<file path="src/rtl/main_bus_ctrl.sv">
// rtl/main_bus_ctrl.sv - main bus controller: instruction forwarding, slave bus arbitration, memory access sequencing
module main_bus_ctrl #(
    parameter int DW      = 16,
    parameter int AW      = 16,
    parameter int IW      = 8,
    parameter int TIMEOUT = 15
) (
    input  logic          clock,
    input  logic          reset,
    input  logic          test_mode,
    input  logic          master_valid,
    input  logic [IW-1:0] master_instruction,
    output logic          master_ready,
    output logic          slave_request,
    output logic [IW-1:0] slave_instruction,
    input  logic          bus_request,
    input  logic [AW-1:0] slave_address,
    input  logic [DW-1:0] slave_wdata,
    input  logic          slave_write,
    output logic          bus_grant,
    output logic [AW-1:0] address,
    output logic [DW-1:0] data,
    output logic          mem_read,
    output logic          mem_write,
    input  logic [DW-1:0] mem_rdata,
    input  logic          mem_ack,
    output logic          data_ready,
    output logic          slave_ready,
    output logic          bus_error
);

    typedef enum logic [1:0] {IDLE, GRANT, ACCESS, DONE} state_t;

    localparam logic [7:0] TLAST = 8'(TIMEOUT - 1);

    state_t        state;
    state_t        state_next;
    logic [AW-1:0] lat_addr;
    logic [DW-1:0] lat_wdata;
    logic          lat_write;
    logic [DW-1:0] rd_hold;
    logic [7:0]    tcnt;

    logic          start;
    logic          ack_hit;
    logic          expire;

    logic          grant_d;
    logic          read_d;
    logic          write_d;
    logic          ready_d;
    logic          dready_d;
    logic          err_d;
    logic [AW-1:0] addr_d;
    logic [DW-1:0] data_d;
    logic [DW-1:0] hold_d;
    logic [7:0]    tcnt_d;

    assign start   = (state == IDLE) && bus_request && !test_mode;
    assign ack_hit = (state == ACCESS) && mem_ack;
    assign expire  = (state == ACCESS) && !mem_ack && (tcnt == TLAST);

    assign master_ready = !slave_request;

    always_ff @(posedge clock or posedge reset) begin
        if (reset) begin
            state <= IDLE;
        end else begin
            state <= state_next;
        end
    end

    always_comb begin
        state_next = state;
        case (state)
            IDLE:    if (start) state_next = GRANT;
            GRANT:   state_next = ACCESS;
            ACCESS:  if (ack_hit || expire) state_next = DONE;
            DONE:    state_next = IDLE;
            default: state_next = IDLE;
        endcase
    end

    // Outputs are computed one cycle ahead from the next state and then registered.
    always_comb begin
        grant_d  = (state_next != IDLE);
        read_d   = (state_next == ACCESS) && !lat_write;
        write_d  = (state_next == ACCESS) && lat_write;
        ready_d  = (state_next == DONE);
        dready_d = ack_hit && !lat_write;
        err_d    = expire;
        tcnt_d   = (state == ACCESS) ? tcnt + 8'd1 : 8'd0;
        if (start) begin
            addr_d = slave_address;
        end else if (state_next == IDLE) begin
            addr_d = '0;
        end else begin
            addr_d = lat_addr;
        end
        data_d = data;
        hold_d = rd_hold;
        if (start) begin
            data_d = slave_write ? slave_wdata : rd_hold;
        end else if (ack_hit && !lat_write) begin
            data_d = mem_rdata;
            hold_d = mem_rdata;
        end else if (expire) begin
            data_d = '1;
            hold_d = '1;
        end else if (state == DONE) begin
            data_d = rd_hold;
        end
    end

    always_ff @(posedge clock or posedge reset) begin
        if (reset) begin
            bus_grant   <= 1'b0;
            mem_read    <= 1'b0;
            mem_write   <= 1'b0;
            slave_ready <= 1'b0;
            data_ready  <= 1'b0;
            bus_error   <= 1'b0;
            address     <= '0;
            data        <= '0;
            rd_hold     <= '0;
            tcnt        <= 8'd0;
        end else begin
            bus_grant   <= grant_d;
            mem_read    <= read_d;
            mem_write   <= write_d;
            slave_ready <= ready_d;
            data_ready  <= dready_d;
            bus_error   <= err_d;
            address     <= addr_d;
            data        <= data_d;
            rd_hold     <= hold_d;
            tcnt        <= tcnt_d;
        end
    end

    always_ff @(posedge clock or posedge reset) begin
        if (reset) begin
            lat_addr  <= '0;
            lat_wdata <= '0;
            lat_write <= 1'b0;
        end else if (start) begin
            lat_addr  <= slave_address;
            lat_wdata <= slave_wdata;
            lat_write <= slave_write;
        end
    end

    // An offer is only taken while nothing is pending, so set and clear never collide.
    always_ff @(posedge clock or posedge reset) begin
        if (reset) begin
            slave_request     <= 1'b0;
            slave_instruction <= '0;
        end else if (master_valid && !slave_request) begin
            slave_request     <= 1'b1;
            slave_instruction <= master_instruction;
        end else if (start) begin
            slave_request     <= 1'b0;
        end
    end

    logic unused_wdata;
    assign unused_wdata = ^lat_wdata;

endmodule

</file>
<file path="config.mk">
export PLATFORM = ihp-sg13g2
export DESIGN_NAME = main_bus_ctrl
export DESIGN_NICKNAME = d
export VERILOG_FILES = /design/src/rtl/main_bus_ctrl.sv
export SDC_FILE = /design/constraint.sdc
export NUM_CORES = 1
export LEC_CHECK = 0
export ABC_CLOCK_PERIOD_IN_PS = 5100
export BUFFER_PORTS_ARGS = -buffer_cell sg13g2_buf_2
export CORE_UTILIZATION = 50
export DETAILED_ROUTE_END_ITERATION = 10
export PLACE_DENSITY_LB_ADDON = 0.2
export REMOVE_ABC_BUFFERS = 1
export SYNTH_ARGS = -nofsm -noshare
export SYNTH_HDL_FRONTEND = slang
export SYNTH_SLANG_ARGS = --single-unit
</file>
<file path="constraint.sdc">
create_clock -name clock -period 5.1 [get_ports clock]
set_input_delay 1.02 -clock clock [delete_from_list [all_inputs] [get_ports clock]]
set_output_delay 1.02 -clock clock [all_outputs]
set_load 0.05 [all_outputs]
</file>
==> metrics list, run 1 <==
- Layout overhead on the synthesized area: 19.8%
- Remaining global-route overflow: 0
- Status: finished, violations left
- Resized cells post-CTS: 0
- Utilization after layout: about 61%
- Worst setup path category: in2reg
- In this run, distinct cell masters in the synthesized netlist total 26.
* Height of the chip: 155 microns
* Fin area: around 8600 sq um
* CP max stage delay: 320 ps
- After clock tree synthesis, the setup repair step added 0 buffers.
- The number of endpoints with negative hold slack in the final report came to 0.
- The number of global-route vias before repair was just over 3,000.
- The largest individual stage delay along the critical path comes from the cell sg13g2_o21ai_1.
- Required @ worst endpoint: ~5300 ps
- Setup repair after global routing left no endpoint under its margin.
- STA classifies the critical path startpoint as a primary input.
- In this design, the largest share of critical-path delay is due to compound AO/OA/AOI/OAI gates.
* Achievable frequency: roughly 490 MHz
* Fin Clk Skew: a little over 10 ps
- Gate Count Post-Synth: ~350
* Clock-pin slew reported for the worst setup and hold paths after clock tree synthesis: 30 ps
- Power spread over the standard cell area amounts to approximately 310 nW/um^2.
- The most used flip-flop cell after synthesis is sg13g2_dfrbpq_1.
- Number of max-fanout violations in the final report: 1
- 0 antenna diodes ended up in the layout.
- Using the TritonRoute via totals, the vias-per-cell ratio works out to between 5 and 6.
* Cell mode on critical path: sg13g2_o21ai_1
- In this run the cell area of the synthesized design comes to approximately 7200 sq um.
- Starting Density: between 50% and 60%
- Initial antenna violation count: 0
* Cell breakdown of the critical path: buf_2, nor4_2, nand4_1, o21ai_1, buf_1, a21oi_1, o21ai_1
- Routability congestion estimate: around 0.51
* Leakage power summed over all cells: 385 nW
* Commonest non-fill, non-tap cell in the layout: sg13g2_buf_2
* Global-route wire length before repair: 20,800 microns
- Highest net fanout along the worst path: 8
- In this run the deepest clock path goes through 2 buffers.
- In this run the tightest slew margin relative to its limit is slightly below 90%.
- VDD sags by at most around 0.0037 V.
- Total via count after detailed routing: a little under 3,000
- In this run the worst hold path is classified as reg2reg.
* Sinks on Clock Net: 90
- The worst path needs 2050 ps of the cycle, external delays included.
- Total Neg Setup Slack: 0 ps
* Number of cell rows: 31
* Most used cells in the layout excluding fill and tap cells: sg13g2_buf_2 (110), sg13g2_dfrbpq_1 (90), sg13g2_buf_1 (38), sg13g2_o21ai_1 (34), sg13g2_inv_1 (29)
- Top Ports: roughly 110
- The floorplan step defined a core boundary enclosing 13,900 sq um.
* Data arrival, critical path: 2240 ps
- Number of nets in the final layout: between 500 and 600
- Synthesis inferred 90 register bits.
- Die Footprint: about 24,000 sq um
- Cell Area, Placed: 8150 sq um
* TritonCTS clock tree: done
- Sum of routed wire length over all layers: between 10,000 and 15,000 microns
- Count of pins over their slew limit: 0
- Die Span X: 155 microns
- Kind of capture point of the worst setup path: flip-flop
- Across all hold checks on the routed design, the worst slack comes to 291 ps.
* Initial detailed-routing violation count: roughly 160
- The post-route netlist has between 20 and 30% of its cells at a drive strength greater than 1.
* Final setup violating endpoints: 0
- Across the run, the number of max-cap violations was 0.
- Total of warnings raised by yosys: 1
* Post-DRT Antenna Nets: 0
* Actual slew at the worst max-slew pin: ~300 ps
- Maximum level of the CTS H-tree: 4
* Count of unresolved DRC violations after routing: 0
- Number of search-and-repair iterations in the first detailed-routing pass: 4
* Hold-fix buffer count after cts: 0
- At the later pin of the worst-skew pair, clock insertion delay measures around 330 ps.
* Largest net degree at the start of global routing: 17
- Buffers placed on the I/O ports in this run total 110.
* Wire length per cell: roughly 27 microns
- Overall global routing resource usage: under 10%
- Final period util: between 40% and 50%
- Violated checks: fanout limit
* Well-tap cell count: 0
- Portion of the post-synthesis area used by sequential elements: around 62%
* Sum of buffers and inverters on the critical path: 2
* Half-perimeter wire length of the detailed placement result: just over 10,000 microns
- Number of CTS-inserted buffers: 17
- A synthesized cell averages around 20 sq um.
- CTS placed an instance of sg13g2_buf_4 at the clock tree root.
-- per-stage QoR --
stage,power [mW],instances,setup slack (ps)
final,2.68,503,3050
after global placement,2.26,480,2850
after detailed placement,2.28,480,2700
after CTS,2.70,503,3060
after floorplan,2.02,332,2320
after global routing,2.80,503,2920
-- registers in the layout (all words and copies together) (netlist names) --
register           flops
data                  16
slave_request          1
mem_write              1
lat_write              1
bus_error              1
address               16
mem_read               1
state                  2
lat_addr              16
slave_instruction      8
rd_hold               16
data_ready             1
bus_grant              1
slave_ready            1
tcnt                   8
-- final cells by class --
type | count | area [sq um]
clock buffer | 17 | 392
clock inverter | 6 | 32.7
fill | 749 | 5370
inverter | 23 | 125
multi-input combinational | 219 | 2340
sequential | 90 | 4410
timing repair buffer | 148 | 1270
-- Yosys cell counts (2+ instances only) --
master | count | share of area (%)
sg13g2_nand3_1 | 18 | 2.3
sg13g2_buf_2 | 4 | 0.51
sg13g2_a21oi_2 | 10 | 2.0
sg13g2_o21ai_1 | 34 | 4.3
sg13g2_xnor2_1 | 4 | 0.81
sg13g2_nand2b_1 | 21 | 2.7
sg13g2_nor2_1 | 27 | 2.7
sg13g2_dfrbpq_1 | 90 | 62
sg13g2_buf_1 | 6 | 0.61
sg13g2_xor2_1 | 3 | 0.61
sg13g2_a21o_1 | 19 | 3.4
sg13g2_inv_1 | 23 | 1.7
sg13g2_nand2_1 | 5 | 0.51
sg13g2_a21oi_1 | 22 | 2.8
sg13g2_nand4_1 | 2 | 0.30
sg13g2_nor2b_1 | 5 | 0.63
sg13g2_and2_1 | 19 | 2.4
sg13g2_buf_4 | 9 | 1.8
sg13g2_mux2_1 | 25 | 6.3
-- kinds of logic after synthesis --
| group | count (synthesis) | synth area share, % |
|---|---|---|
| xor gates and xnor gates | 7 | 1.42 |
| and+or+nand+nor | 101 | 12.3 |
| AOI/OAI and AO/OA | 86 | 12.6 |
| DFF | 90 | 61.6 |
| buffers and inverters | 44 | 5.65 |
| muxes | 25 | 6.34 |
-- worst min-delay path, stage by stage, from the launching register on --
cell	delay [ps]
sg13g2_dfrbpq_1	180
sg13g2_nand3_1	40
sg13g2_o21ai_1	40
-- worst paths after layout --
check,start,to,slack [ps],cells past startpoint
min in group asynchronous,reset,address[2],940,2
worst min register to register,data[8],data[8],290,2
worst max register to register,tcnt[0],data[13],3570,6
max in group asynchronous,reset,data[7],3130,7
worst min-delay path,data[8],data[8],290,2
worst max-delay path,mem_ack,data[13],3050,7
-- routing by layer --
layer,wire length [microns],up-vias,global-route usage (%)
Metal1,-,1541,-
Metal2,7920,1313,20.9
Metal3,5320,37,10.9
Metal4,192,0,0
Metal5,0,-,0
-- where the power goes --
part | total, mW | internal, mW | switching, mW
sequential | 1.46 | 1.36 | 0.0986
clock | 0.416 | 0.240 | 0.176
combinational | 0.804 | 0.287 | 0.516
total | 2.68 | 1.89 | 0.791
(Power assumes the default switching activity.)
==> run 2, diff against run 1 <==
Settings changed: ABC_AREA set to 1, ABC_CLOCK_PERIOD_IN_PS 5100 to 1700, CORE_UTILIZATION 50 to 48.
Clock period 5.1 ns to 1.7 ns, I/O delays scaled along.
==> run 2 against run 1 <==
  * Critical path depth up 4
  * Critical path type is now reg2reg
  * Final area up 5.1%
  * Utilization down 1.5 points
  * First-iteration DRC count up 11%
  * Highest routed layer unchanged
  * The flow still finishes with violations (fanout limit)
  * Setup slack worse by 2700 ps
==> metrics list, run 2 <==
- In this run the register-to-register setup slack is between 300 and 400 ps.
- In this run the worst path has a maximum fanout of 8.
- Leading cell type by number of instances after synthesis: sg13g2_dfrbpq_1
- The number of antenna violations at the first check in global routing was 0.
- Count of unresolved DRC violations after routing: 0
- Top Ports: ~110
- The detailed router finished its first iteration with 173 violations.
* Post-CTS Setup Inserts: 0
* Gate Count Post-Synth: roughly 410
- For this run, the number of Yosys warnings is 1.
- The congestion estimate from routability-driven global placement came to approximately 0.53.
* Worst flop-to-flop path startpoint: state[1]
- At the pin with the least slew margin, the transition time is approximately 240 ps.
* Height of the chip: 160 microns
* Achievable frequency: 720 MHz
- Sinks on Clock Net: 90
- RSZ-0062 raised after global routing: no
* Worst hold slack across all endpoints: a little under 200 ps
- Number of buffers inserted by port buffering: 110
* Die Span X: between 150 and 200 microns
* Total of flip-flops plus latches after synthesis: 90
* Mapped Avg Cell Area: 18.1 sq um
- The routed design has 13,500 microns of wire.
- The first global-routing pass estimated between 20,000 and 25,000 microns of wire.
- Count of pins over their slew limit: 0
- For this run, the detailed router's first-pass iteration total came to 4.
* Total via count after detailed routing: 3,131
* Cell accounting for the most synthesized area: sg13g2_dfrbpq_1
- Root Buffer: sg13g2_buf_4
- TritonCTS built the clock tree.
- Antenna diode instance count: 0
- After clock tree synthesis, the flow added hold-fix buffers numbering 0.
- Cell Area, Synth: 7480 sq um
- Wire length per cell: 23.5 microns
- The library cell used most frequently in the layout, excluding fill and tap cells, is sg13g2_buf_2.
- Core box area: 15,000 sq um
* Required @ worst endpoint: ~1900 ps
- Worst reg-to-reg path cell count: 11
* Data arrival, critical path: 1610 ps
- Element type at the critical path start: flip-flop
- Across the run, the number of max-cap violations was 0.
* Final period util: 81.7%
- Half-perimeter wire length of the detailed placement result: approximately 11,000 microns
* Deepest clock path buffer count: 2
- Global routing Metal3 resource utilization: about 12%
- Post-CTS repair changed the size of 0 cells.
* Capture point of the critical path: data[9]
- The die covers 25,600 sq um.
- Proportion of netlist area held by the largest area contributor: about three fifths
* Leakage power summed over all cells: 426 nW
- Violated checks: fanout limit
- Entering global routing, the biggest net connects 17 pins.
* Layout overhead on the synthesized area: 20.5%
- Tracing the worst setup path back leads to its startpoint at state[1].
* Global-route track usage on Metal4: 0%
- Detailed-route vias per instance: between 5 and 6
- Starting Density: 49.8%
* Clock-pin slew reported for the worst setup and hold paths after clock tree synthesis: about 40 ps
- In the detailed route, the total length drawn on Metal4 is 129 microns.
* Worst slew margin relative to its limit: between 90 and 100%
* Kind of capture point of the worst setup path: flip-flop
- Number of max-fanout violations in the final report: 1
* Number of CTS-inserted buffers: 17
- Status: finished, violations left
* Post-route Metal2 wirelength: 6880 microns
- Post-DRT Antenna Nets: 0
* Total Neg Setup Slack: 0 ps
* Most used cells in the layout excluding fill and tap cells: sg13g2_buf_2 (113), sg13g2_dfrbpq_1 (90), sg13g2_nand2_1 (64), sg13g2_inv_1 (53), sg13g2_buf_1 (44)
- At the end of the flow, the number of nets in the layout was 633.
- Final setup violating endpoints: 0
- The initialized floorplan defines 32 standard-cell rows.
- For this run, global-route usage on Metal2 was measured as ~17%.
* Minimum period implied by the final worst setup slack: around 1400 ps
- Length of routed Metal3 wiring: between 6000 and 7000 microns
* Fin Clk Skew: between 9 and 10 ps
- Top Usage Layer GRT: Metal2
- The endpoint identified for the worst register-to-register timing path is data[9].
- Maximum level of the CTS H-tree: 4
* Well-tap cell count: 0
* Leading cell types by total area after synthesis: sg13g2_dfrbpq_1 (59%), sg13g2_nand2_1 (6.2%), sg13g2_mux2_1 (5.8%)
- In this run the power density over the cells is a little over 900 nW/um^2.
* Count of distinct cell types in the synthesized netlist: 23
* Worst-Skew Late Latency: around 340 ps
- The number of endpoints with negative hold slack in the final report is 0.
* Worst setup path category: reg2reg
- Remaining global-route overflow: 0
- In the synthesized netlist the dominant register cell turns out to be sg13g2_dfrbpq_1.
- Fraction of layout cells with a size suffix above 1: 32.4%
- Hold Path Class: in2reg
- The number of global-route vias before repair is about 3,400.
* Portion of the post-synthesis area used by sequential elements: between 50% and 60%
- The worst-case IR drop observed on VDD is between 0.015 and 0.02 V.
* Overall global routing resource usage: 7.29%
- After synthesis, the most frequently instantiated cells are sg13g2_dfrbpq_1 (90), sg13g2_nand2_1 (64), sg13g2_inv_1 (47).
-- run 2: cell types whose count changed after synthesis, sizes merged, moves of 7 or more --
cell and change:
nand2 +88, nand2b -21, and2 -19, nor3 +9, inv +26, a21o -19, a22oi +15, nor2 +7
a21oi -29, nor2b +14
-- run 2: power by group --
| group | internal (mW) | switching, mW |
|---|---|---|
| Sequential | 4.13 | 0.225 |
| Clock | 0.720 | 0.534 |
| Combinational | 0.985 | 1.83 |
| Total | 5.84 | 2.59 |
-- run 2: worst min-delay path by stage --
stage,start,to,slack [ps],cells past startpoint
detailed placement,lat_write,mem_read,270,1
global route,master_instruction[0],slave_instruction[0],170,2
floorplan,lat_write,mem_read,260,1
finish,mem_rdata[4],rd_hold[4],190,3
CTS,mem_rdata[4],rd_hold[4],190,3
global placement,lat_write,mem_read,270,1
-- run 2: final cells by class --
type | instances | area [sq um]
Multi-Input combinational cell | 253 | 2520
Clock buffer | 17 | 392
Clock inverter | 6 | 32.7
Fill cell | 823 | 6020
Inverter | 49 | 274
Timing Repair Buffer | 159 | 1390
Sequential cell | 90 | 4410
-- run 2: metal layers --
metal	up-vias	part of all wire, %
Metal4	0	0.96
Metal1	1714	-
Metal3	31	48
Metal2	1386	51
Metal5	-	0
-- run 2: cell families (layout without fill, tap and decap cells) --
| logic type | count (synthesis) | in the layout | synth area share (%) |
|---|---|---|---|
| flip-flops | 90 | 90 | 58.9 |
| buffers and inverters | 70 | 231 | 7.47 |
| AO/OA/AOI/OAI | 51 | 51 | 6.56 |
| AND/OR/NAND/NOR | 177 | 177 | 21.0 |
| XOR/XNOR | 1 | 1 | 0.194 |
| multiplexers | 24 | 24 | 5.82 |
-- run 2: critical path, stage by stage, from the launching register on --
cell	delay [ps]
sg13g2_dfrbpq_1	240
sg13g2_inv_4	50
sg13g2_nor2_2	80
sg13g2_nand2_2	100
sg13g2_nor2_2	170
sg13g2_buf_1	180
sg13g2_buf_1	180
sg13g2_nand2_1	80
sg13g2_o21ai_1	60
sg13g2_nor2_2	60
sg13g2_nand2_2	40
sg13g2_nand2_2	40
-- run 2: per-stage QoR --
| step | cell area [sq um] | utilization (%) | setup slack (ps) | total power [mW] | instances |
|---|---|---|---|---|---|
| 2_1_floorplan | 7200 | - | -403 | 6.41 | 392 |
| 3_3_place_gp | 8590 | 57.1 | 269 | 7.17 | 551 |
| 3_5_place_dp | 8590 | 57.1 | 259 | 7.24 | 551 |
| 4_1_cts | 9020 | 60.0 | 297 | 8.49 | 574 |
| 5_1_grt | 9020 | 60.0 | 144 | 8.85 | 574 |
| 6_report | 9020 | 60.0 | 312 | 8.43 | 574 |
==> run 3, diff against run 2 <==
Settings changed: ABC_CLOCK_PERIOD_IN_PS 1700 to 1370, CORE_UTILIZATION 48 to 50.
Clock period 1.7 ns to 1.37 ns, I/O delays scaled along.
==> run 3 against run 2 <==
  * The flow still finishes with violations (fanout limit)
  * Register-to-register slack worse by 190 ps
  * Non-clock buffer count up 10
  * Count of clock-buffer cells in the layout unchanged
  * Sequential share of layout area down 0.49 points
  * Via count up 3.0%
  * Critical path depth unchanged
  * Setup slack worse by 190 ps
  * Cell count up 1.7%
  * Combinational power up 27%
  * Sequential power up 24%
  * Global-route usage up 0.57 points
  * Critical path type unchanged
==> metrics list, run 3 (synthesized netlist as in run 2, its figures left out) <==
- Wire length per cell: 24.1 microns
* Final period util: between 90% and 100%
- Fin Clk Skew: 4.19 ps
* Startpoint of the tightest hold check path: mem_rdata[11]
* TritonCTS clock tree: done
- Layout overhead on the synthesized area: 21.7%
- For this design the top-level I/O count stands at 111.
- Deepest clock path buffer count: 2
- Walking the worst path, the cells encountered are inv_4, nor2_2, nand2_2, nor2_2, buf_8, buf_1, nand2_1, o21ai_1, nor2_2, nand2_2, nand2_2.
- Final hold analysis gives a worst-case slack of around 130 ps.
- Endpoints failing hold: 0
- The finished layout holds roughly 580 standard cells, fillers aside.
* Highest net fanout along the worst path: 8
* Most used cells in the layout excluding fill and tap cells: sg13g2_buf_2 (119), sg13g2_dfrbpq_1 (90), sg13g2_nand2_1 (64), sg13g2_inv_1 (53), sg13g2_buf_1 (47)
* Element type at the critical path start: flip-flop
* Violated checks: fanout limit
- Power Density: around 1200 nW/um^2
- For this run, the detailed router's first-pass iteration total came to 4.
* Post-CTS Setup Inserts: 0
* Detailed-route vias per instance: approximately 5.5
- For this run, the post-layout net count is 643.
* Int Pwr: roughly 7.3 mW
* Post-Place Cells: 559
* Leakage power summed over all cells: ~380 nW
* Number of CTS-inserted buffers: 17
- The core region is around 14,000 sq um.
* Worst Slack Setup Final: ~120 ps
- Maximum level of the CTS H-tree: 4
- Remaining global-route overflow: 0
* Worst-Skew Late Latency: approximately 330 ps
* Post-DRT Antenna Nets: 0
* Fill cell total of the finished layout: 729
- After clock tree synthesis, the flow added hold-fix buffers numbering 0.
* CP max stage delay: 260 ps
- Switching power as a share of total power: a little over 30%
* Final setup violating endpoints: 0
- Largest net degree at the start of global routing: 17
* Hold Path Class: in2reg
- The number of global-route vias before repair is 3,431.
* Achievable frequency: 803 MHz
* Height of the chip: 157 microns
- Of the total power, combinational logic draws roughly a third.
- At the pin with the least slew margin, the transition time is approximately 220 ps.
* Max capacitance violation total: 0
* IR drop worst, VDD: between 0.01 and 0.015 V
* Start point of the critical path: state[1]
* Kind of capture point of the worst setup path: flip-flop
* Well-tap cell count: 0
- Die Footprint: 24,800 sq um
- Sum of routed wire length over all layers: 14,100 microns
* Placement Setup Slack: 36.6 ps
* Global-route wire length before repair: between 20,000 and 25,000 microns
* Clock share of power: between 10% and 20%
* Number of max-fanout violations in the final report: 1
- The number of max-slew violations in the final report was 0.
- Category of cells accounting for the largest share of critical-path delay: simple AND/OR/NAND/NOR gates
- Worst flop-to-flop path startpoint: state[1]
- Die Span X: around 160 microns
* Required @ worst endpoint: between 1500 and 2000 ps
- The run finished, with violations left.
- Leaving out fill and tap cells, the most frequent cell in the layout is sg13g2_buf_2.
- Clock-pin slew reported for the worst setup and hold paths after clock tree synthesis: roughly 40 ps
- Initial detailed-routing violation count: between 150 and 200
- The tree built by TritonCTS fans out to 90 sinks.
- Summed over all nets, the switching power comes to around 3.3 mW.
- Number of cell rows: 31
- The number of antenna diodes in the final layout is 0.
- The smallest clock period supported by the final layout is computed as between 1000 and 1500 ps.
- Once layout is complete, the utilization of the core stands at 63.7%.
- The critical path contains buffers and inverters numbering 3 combined.
- Headroom to the max-slew limit came out at 91.3%.
- Routability congestion estimate: 0.518
* Total via count after detailed routing: roughly 3,200
* Count of unresolved DRC violations after routing: 0
- For this design, the slowest cell found on the critical path is sg13g2_dfrbpq_1.
- Global routing used 7.86% of the available tracks across all layers.
- Number of buffers inserted by port buffering: 110
* RSZ-0062 raised after global routing: no
- Root Buffer: sg13g2_buf_4
* Sequential share of power: 51.2%
* Half-perimeter wire length of the detailed placement result: approximately 11,000 microns
- Worst setup path category: reg2reg
- After clock tree synthesis, the repair step resized 0 gates.
- PnR Total Power: between 10 and 15 mW
- Data arrival, critical path: about 1500 ps
- The number of antenna violations at the first check in global routing came to 0.
* Starting Density: between 50% and 60%
* Fraction of layout cells with a size suffix above 1: ~33%
-- run 3: power groups by stage --
stage	combinational [mW]	clock, mW	sequential, mW
final	3.58	1.56	5.40
after global routing	3.88	1.69	5.48
after CTS	3.60	1.60	5.42
after detailed placement	3.58	0	5.45
after global placement	3.51	0	5.42
after floorplan	1.56	0	6.40
-- run 3: metal layers --
layer / GRT usage, % / up-vias / routed length (microns)
Metal5: 0 / - / 13
Metal4: 0 / 8 / 122
Metal3: 12.6 / 33 / 6430
Metal2: 19.6 / 1451 / 7510
Metal1: - / 1732 / -
-- run 3: tightest hold or removal path: cells and delay by family --
family,cells,cell delay [ps]
AOI/OAI and AO/OA,1,60
buffers and inverters,2,100
-- run 3: per-stage QoR --
step / cell area (sq um) / setup TNS [ps]
2_1_floorplan: 7200 / -67160
3_3_place_gp: 8650 / 0
3_5_place_dp: 8650 / 0
4_1_cts: 9080 / 0
5_1_grt: 9110 / 0
6_report: 9110 / 0
-- run 3: path summary, 6_finish.rpt --
check                              endpoint  slack, ps  cells past startpoint
min in group asynchronous         bus_grant        310                      2
worst max register to register     data[11]        120                     11
worst min-delay path            rd_hold[11]        130                      3
worst min register to register     mem_read        280                      1
max in group asynchronous           data[8]        710                      4
worst max-delay path               data[11]        120                     11
-- run 3: cell type report --
cell class / instances / area, sq um / share of cell area, %
multi-input combinational: 253 / 2520 / 27.6
sequential: 90 / 4410 / 48.4
inverter: 49 / 274 / 3.01
clock inverter: 6 / 32.7 / 0.359
timing repair buffer: 169 / 1480 / 16.3
clock buffer: 17 / 392 / 4.30
